**src/rtl/fetch_unit.sv**
```systemverilog
// fetch_unit: instruction fetch with a 16-line direct-mapped one-word cache
module fetch_unit (
    input  logic        CLK,
    input  logic        resetn,
    input  logic        fetch_enable,
    input  logic [19:0] fetch_addr,
    input  logic        instr_taken,
    input  logic        flush,
    input  logic        mem_ready,
    input  logic        mem_rvalid,
    input  logic [31:0] mem_rdata,
    output logic        fetch_valid,
    output logic [31:0] instr_fetch,
    output logic [19:0] fetch_pc,
    output logic        mem_req,
    output logic [19:0] mem_addr,
    output logic        busy
);
    typedef enum logic [2:0] {IDLE, LOOKUP, MISS_REQ, MISS_WAIT, VALID} state_t;
    state_t state, state_nx;
    logic [19:0] req_addr;
    logic [15:0] line_valid;
    logic [13:0] tag_mem [16];
    logic [31:0] data_mem [16];
    logic [3:0] idx;
    logic hit, accept, fill, unused_addr_bits;
    assign unused_addr_bits = ^fetch_addr[1:0];
    assign idx = req_addr[5:2];
    assign hit = line_valid[idx] && tag_mem[idx] == req_addr[19:6];
    assign fill = resetn && state == MISS_WAIT && mem_rvalid;
    assign accept = fetch_enable && (state == IDLE || (state == VALID && instr_taken));
    assign fetch_valid = state == VALID;
    assign mem_req = state == MISS_REQ;
    assign mem_addr = req_addr;
    assign busy = state == LOOKUP || state == MISS_REQ || state == MISS_WAIT;
    // next-state selection; a taken instruction with a new request goes straight back to LOOKUP
    always_comb begin
        state_nx = state;
        case (state)
            IDLE:      state_nx = fetch_enable ? LOOKUP : IDLE;
            LOOKUP:    state_nx = hit ? VALID : MISS_REQ;
            MISS_REQ:  state_nx = mem_ready ? MISS_WAIT : MISS_REQ;
            MISS_WAIT: state_nx = mem_rvalid ? VALID : MISS_WAIT;
            VALID:     state_nx = instr_taken ? (fetch_enable ? LOOKUP : IDLE) : VALID;
            default:   state_nx = IDLE;
        endcase
    end
    // state, request address, presented instruction and valid bits; flush overrides a same-cycle fill
    always_ff @(posedge CLK) begin
        if (!resetn) begin
            state       <= IDLE;
            req_addr    <= '0;
            instr_fetch <= 32'h00000033;
            fetch_pc    <= '0;
            line_valid  <= '0;
        end else begin
            state <= state_nx;
            if (accept) req_addr <= {fetch_addr[19:2], 2'b00};
            if (state == LOOKUP && hit) begin
                instr_fetch <= data_mem[idx];
                fetch_pc    <= req_addr;
            end
            if (fill) begin
                instr_fetch <= mem_rdata;
                fetch_pc    <= req_addr;
            end
            if (flush) line_valid <= '0;
            else if (fill) line_valid[idx] <= 1'b1;
        end
    end
    // data and tag arrays carry no reset; only the valid bits qualify them
    always_ff @(posedge CLK) begin
        if (fill) begin
            data_mem[idx] <= mem_rdata;
            tag_mem[idx]  <= req_addr[19:6];
        end
    end
endmodule

```
**config.mk**
```make
export PLATFORM = asap7
export DESIGN_NAME = fetch_unit
export DESIGN_NICKNAME = d
export VERILOG_FILES = /design/src/rtl/fetch_unit.sv
export SDC_FILE = /design/constraint.sdc
export NUM_CORES = 1
export LEC_CHECK = 0
export ABC_AREA = 1
export BUFFER_PORTS_ARGS = -buffer_cell BUFx2_ASAP7_75t_R
export CELL_PAD_IN_SITES_DETAIL_PLACEMENT = 1
export CELL_PAD_IN_SITES_GLOBAL_PLACEMENT = 1
export CORE_MARGIN = 0.75
export CORE_UTILIZATION = 50
export CORNER = BC
export CTS_BUF_LIST = BUFx4_ASAP7_75t_R BUFx8_ASAP7_75t_R BUFx16f_ASAP7_75t_R
export CTS_CLUSTER_SIZE = 16
export DETAILED_ROUTE_END_ITERATION = 10
export GPL_TIMING_DRIVEN = 0
export PLACE_DENSITY = 0.88
export SYNTH_ARGS = -nofsm -noshare
export SYNTH_HDL_FRONTEND = slang
export SYNTH_SLANG_ARGS = --single-unit
```
**constraint.sdc**
```tcl
# times in ps, capacitances in fF
create_clock -name CLK -period 350 [get_ports CLK]
set_clock_uncertainty 15 [all_clocks]
set_input_delay 17.5 -clock CLK [delete_from_list [all_inputs] [get_ports CLK]]
set_output_delay 17.5 -clock CLK [all_outputs]
set_load 2 [all_outputs]
```
==> results of run 1 <==
==> flip-flops by register name (all words and copies together) (netlist names), named ones only <==
signal,count
instr_fetch,32
state,3
line_valid,16
data_mem,512
fetch_pc,18
tag_mem,224
mem_addr,18
==> path summary, 6_finish.rpt <==
path,cells past startpoint,end
setup / recovery,16,instr_fetch[15]$_SDFFE_PN0P_
hold / removal,7,data_mem[13][10]$_DFFE_PP_
setup reg to reg,16,instr_fetch[15]$_SDFFE_PN0P_
hold reg to reg,2,line_valid[5]$_SDFFE_PP0P_
==> routing by layer <==
| metal | track usage [%] | vias up | wire (microns) |
|---|---|---|---|
| M4 | 3.46 | 431 | 2160 |
| M3 | 38.9 | 3448 | 9810 |
| M2 | 37.8 | 26000 | 6260 |
| M6 | 0 | 0 | 2 |
| M1 | - | 16300 | - |
| M7 | 0 | - | 0 |
| M5 | 4.25 | 2 | 681 |
==> repair_timing <==
action / in CTS / in global routing
pin swaps: 7 / 1
resized for setup: 54 / 15
gates cloned: 2 / 0
hold buffers: 326 / 0
endpoints found under the hold margin: 603 / 0
setup endpoints to repair: 51 / 86
setup buffers: 6 / 2
==> critical path, cell delays in order, from the launching register on <==
cell      delay, ps
DFFHQNx2         53
BUFx6f           23
BUFx6f           21
BUFx12f          20
OAI21x1          13
OAI21x1          12
NOR2x1           12
OAI21x1          14
AOI21x1          13
NOR2x1           12
NAND2x1          12
NOR2x1           13
NAND2x1          16
NOR3x2           24
BUFx6f           25
OAI21x1          22
AOI21x1          12
==> stage by stage <==
step / std cells / util (%) / hold WS [ps] / TNS, ps
3_3_place_gp: 5239 / 51.8 / 28.8 / -1178
4_1_cts: 5635 / 55.7 / 0.0515 / -41.3
2_1_floorplan: 4809 / - / 6.08 / 0
5_1_grt: 5637 / 55.8 / 2.90 / -883
6_report: 5637 / 55.8 / 4.35 / -573
3_5_place_dp: 5239 / 51.8 / 28.7 / -1264
==> cells by family (layout without fill, tap and decap cells) <==
| family | after synthesis | count (layout) | synth area share, % |
|---|---|---|---|
| simple gates | 1184 | 1184 | 17.9 |
| buf+inv | 1165 | 1677 | 11.1 |
| flops | 827 | 827 | 41.4 |
| compound gates | 1628 | 1628 | 29.5 |
| xor+xnor | 1 | 1 | 0.0275 |
| other cells | 1 | 4 | 0.00751 |
==> Yosys cell counts (8+ instances only) <==
| cell | instances |
|---|---|
| AO221x1 | 51 |
| AO21x1 | 767 |
| OA211x2 | 19 |
| NAND3x1 | 8 |
| NAND2x1 | 241 |
| OAI21x1 | 210 |
| AOI221x1 | 9 |
| INVx1 | 762 |
| BUFx3 | 35 |
| AOI21x1 | 252 |
| AND2x2 | 39 |
| BUFx2 | 335 |
| OA21x2 | 98 |
| NOR2x1 | 867 |
| AND3x1 | 19 |
| AO22x1 | 213 |
| DFFHQNx1 | 827 |
| BUFx6f | 14 |
==> power by group <==
part / internal (mW) / leakage [nW] / switching, mW
Combinational: 0.767 / 287 / 1.06
Clock: 1.50 / 18.7 / 1.34
Sequential: 3.82 / 107 / 0.121
==> cell usage in the layout, fill, tap and decap left out, drive strengths merged <==
master	count
XOR2	1
OR2	5
NOR2	867
AND3	19
AOI22	4
AND2	39
AO21	767
NOR3	5
AOI21	252
TIELO	4
AO22	213
BUF	907
NAND2	241
AO32	1
INV	768
CKINVDC	2
AOI211	4
OAI21	210
AOI221	9
OA211	19
AO221	51
NAND3	8
DFFHQN	827
OA21	98
==> layout make-up <==
type / count / area share (%)
plain buffers: 398 / 5.18
clock buffers: 59 / 2.79
clock inverters: 3 / 0.135
inverters: 767 / 5.21
multi-input cells: 2813 / 42.8
flip-flops and latches: 827 / 37.3
well taps: 316 / 1.43
tie cells: 4 / 0.0271
repair buffers: 450 / 5.12
==> qor.yml, run 1 <==
status: "complete, but fails checks"
failed_checks: "negative setup slack"
power-per-cell-area_nw_per_um2: 13300
root_buffer: "BUFx8"
initial_core_util_pct: 50.2
hold_class: "in -> reg"
dp_slack_ps: -33.6
design_area_sq_um: 646
setup_viol: 52
regArea_sq_um: 241
required_ps: 412
area_growth_syn_to_layout_pct: 11.0
hold_start: "mem_rdata[10]"
ant_nets: 0
coreArea_sq_um: 1160
final_layout_size_suffix_gt1_share_pct: 20.3
yosys_warnings: 1
netlist_instances: 4806
power_mw: 8.61
synth_area_leaders: "DFFHQNx1 41%, NOR2x1 13%, AO21x1 12%, INVx1 5.7%, AOI21x1 5.0%"
n_antenna_cell: 0
portBuffers: 114
clkLatencyLatePin_ps: 87
cts_buffers: 57
gr-total-overflow: 0
cap_violations: 0
period_share_pct: 106
cts-htree-levels: 2
chipHeight_microns: 35.6
grt_first_pass_wirelength_microns: 26600
finalNetCount: 5377
crit_arrival_ps: 435
wl_microns: 18900
path_max_fanout: 10
fp.dieW_microns: 35.6
synth.avg_cell_area_sq_um: 0.121
ys_seq_area_share_pct: 41.4
post-dp-hpwl_microns: 12800
clock-sinks: 827
track_usage_pct: 17.5
place_area_sq_um: 600
drc: 0
max-slew-margin-rel_pct: 74.5
multi_input_area_sq_um: 277
rrSetupSlack_ps: -23
dr.pass1.iters: 4
worstSetupStartpointType: "flip-flop"
gp_congestion: 0.624
tightest_slew_ps: 81.6
period_needed_ps: 373
vdd_drop_max_mv: 6.93
drv_slew: 0
crit_type: "reg -> reg"
nFillCells: 8339
num_vias: 46200
wl_per_cell_microns: 3.36
cts_tree: "built"
synthArstFlopShare_pct: 0
clockBufferDepth: 3
rows: 126
netlist.area_leader.share_pct: 41.4
syn-cell-area_sq_um: 582
vias_per_cell: 8.19
final-hold-violation-count: 0
cts.clk_slew.worst_paths_ps: 14
io_pins: 134
setup_slack_ps: -22.7
grt_setup_unrepaired: "yes"
synth_ff_type: "DFFHQNx1"
ys_ff_latch: 827
p_leak_nw: 412
synth_cell_type_count: 30
grt_max_degree: 17
grt_pass1_vias: 41900
first_iter_violations: 875
max_freq_mhz: 2680
crit_path_end_kind: "flip-flop"
dieArea_sq_um: 1270
synth_largest_area_cell: "DFFHQNx1"
No activity file was read; power rests on OpenSTA's default activity.
==> run 2: changes to the inputs <==
Settings changed: CORE_UTILIZATION 50 to 40, PLACE_DENSITY 0.88 to 0.75, SETUP_SLACK_MARGIN set to 50.0.
==> run 2 against run 1 <==
Effect of this change:
- the flow still finishes with violations (negative setup slack)
- sequential share of layout area is 0.80 points lower
- largest power group unchanged
- core utilization is 10 points lower
- flip-flop and latch count stayed put
- via count is 1.4% lower
- clock-buffer cell count stayed put
- wire length is 3.8% higher
- critical endpoint is now instr_fetch[11]$_SDFFE_PN0P_
==> qor.yml, run 2 (same netlist as run 1, synthesis figures left out) <==
crit_arrival_ps: 423  # -12 ps
fin_tns_setup_ps: -539  # +34.1 ps
grt_max_degree: 17  # unchanged
num_vias: 45500  # -1.4%
track_usage_pct: 14.4  # -3.1 points
internal_power_mw: 6.15  # +0.98%
first_iter_violations: 809  # -7.5%
cts.clk_slew.worst_paths_ps: 13  # about the same
hold_start: "fetch_addr[14]"
crit_type: "reg -> reg"
chipHeight_microns: 39.7  # +11%
cts_buffers: 57  # unchanged
regArea_sq_um: 241  # unchanged
area_growth_syn_to_layout_pct: 13.4
gp_congestion: 0.625  # +0.22%
max_freq_mhz: 2710  # +1.2%
crit_path_end_kind: "flip-flop"
largest_reg_flops: 512  # unchanged
status: "complete, but fails checks"
rows: 141  # +12%
final_common_cell: "NOR2x1"
power.share.sequential_pct: 45.4  # -0.4 points
clkLatencyLatePin_ps: 88  # +2 ps
final_layout_size_suffix_gt1_share_pct: 21.0  # +0.68 points
dieArea_sq_um: 1570  # +24%
reg2reg_to: "instr_fetch[11]$_SDFFE_PN0P_"
wl_m2_microns: 7460  # +19%
clock-sinks: 827  # unchanged
ant_nets: 0  # unchanged
period_share_pct: 105  # -1.2 points
largest-register: "data_mem"
worstSetupStartpointType: "flip-flop"
setup_viol: 45  # -13%
period_needed_ps: 368  # -4.30 ps
post-dp-hpwl_microns: 13600  # +7.0%
multi_input_area_sq_um: 277  # +0.20%
root_buffer: "BUFx8"
final_cell_mix: "863 x NOR2x1, 825 x DFFHQNx1, 767 x AO21x1, 761 x INVx1, 661 x BUFx2"
n_antenna_cell: 0  # unchanged
gr-total-overflow: 0  # unchanged
highest_layer: "M7"
hold_path_depth: 9  # +2
failed_checks: "negative setup slack"
hold_class: "in -> reg"
grt_setup_unrepaired: "yes"
p_leak_nw: 432  # +4.9%
dp_slack_ps: -24.3  # +9.35 ps
drc: 0  # unchanged
clockBufferDepth: 3  # unchanged
required_ps: 404  # -8 ps
p_clk_share_pct: 33.2  # +0.2 points
setup_slack_ps: -18.4  # +4.30 ps
hold_end: "mem_addr[14]$_SDFFE_PN0P_"
dr.pass1.iters: 5  # +1
pwr-share-comb_pct: 21.4  # +0.2 points
max-slew-margin-rel_pct: 67.4  # -7.1 points
coreArea_sq_um: 1450  # +25%
reg_top3: "data_mem: 512 flops, tag_mem: 224 flops, instr_fetch: 32 flops"
wl_per_cell_microns: 3.44  # +2.5%
cts-htree-levels: 2  # unchanged
swShare_pct: 29.2  # -0.12 points
finalNetCount: 5414  # +0.69%
power-per-cell-area_nw_per_um2: 13100  # -1.3%
path_max_fanout: 10  # unchanged
portBuffers: 114  # unchanged
cts_tree: "built"
wl_microns: 19600  # +3.8%
p_switching_mw: 2.53  # +0.38%
reg2reg_depth: 16  # unchanged
tightest_slew_ps: 104  # +22.8 ps
vias_per_cell: 7.97  # -2.6%
drv_slew: 0  # unchanged
vdd_drop_max_mv: 8.74  # +26%
cap_violations: 0  # unchanged
final-hold-violation-count: 0  # unchanged
hold_slack_ps: 9.36  # +5.01 ps
grt_first_pass_wirelength_microns: 26800  # +0.69%
rrSetupSlack_ps: -18  # +4 ps
initial_core_util_pct: 40.1  # -10 points
nFillCells: 9451  # +13%
io_pins: 134  # unchanged
wl_m3_microns: 9640  # -1.8%
fp.dieW_microns: 39.7  # +11%
routed-wl-m4_microns: 2040  # -5.9%
grt_pass1_vias: 39900  # -4.8%
run 2: layer usage:
layer  vias to the layer above  track usage, %
M3                        2815            30.5
M7                           -               0
M1                       16400               -
M2                       26000            33.6
M5                          10            2.47
M4                         303            3.23
M6                           4               0
run 2: power by group through the flow:
stage               Sequential, mW  Combinational [mW]  Clock [mW]
finish                        3.94                1.86        2.88
global route                  3.95                1.91        2.98
CTS                           3.95                1.81        2.87
detailed placement            4.06                1.68           0
global placement              4.06                1.67           0
floorplan                     4.05                1.35           0
run 2: worst max path at each step:
stage	slack (ps)	endpoint	cells past startpoint
detailed placement	-24	instr_fetch[21]$_SDFFE_PN0P_	16
CTS	-4	instr_fetch[11]$_SDFFE_PN0P_	18
floorplan	50	instr_fetch[0]$_SDFFE_PN1P_	17
global placement	-22	instr_fetch[20]$_SDFFE_PN0P_	16
finish	-18	instr_fetch[11]$_SDFFE_PN0P_	16
global route	-24	instr_fetch[10]$_SDFFE_PN0P_	19
run 2: worst max-delay path: stages, from the launching register on:
cell and delay [ps]:
DFFHQNx1 44, BUFx3 29, BUFx3 30, AOI21x1 23, AND2x2 18, NOR2x1 15, OAI21x1 14, NAND2x1 9
NAND2x1 11, NOR2x1 10, NAND2x1 9, NOR2x1 11, AOI21x1 12, BUFx6f 20, BUFx12f 17, NAND2x1 11
AOI21x1 10
run 2: timing repair:
action,CTS,global route
gates cloned,8,10
setup buffers,17,21
resized for setup,184,139
hold buffers,317,0
setup endpoints to repair,720,648
hold endpoints to repair,603,0
pin swaps,15,22
run 2: final cells by class:
cell class                      instances  area share (%)
Sequential cell                       827            36.5
Tie cell                                4          0.0265
Buffer                                398            6.13
Inverter                              767            5.12
Clock buffer                           59            2.75
Timing Repair Buffer                  486            5.75
Timing Repair inverter                  1         0.00883
Multi-Input combinational cell       2813            42.0
Clock inverter                          2           0.168
Tap cell                              353            1.56
run 2: through the flow:
stage               cell area [sq um]  util (%)  cells  power, mW
finish                            661      45.5   5710       8.68
CTS                               652      44.9   5679       8.63
global route                      661      45.5   5710       8.84
floorplan                         583         -   4809       5.39
global placement                  602      41.5   5276       5.73
detailed placement                602      41.5   5276       5.74
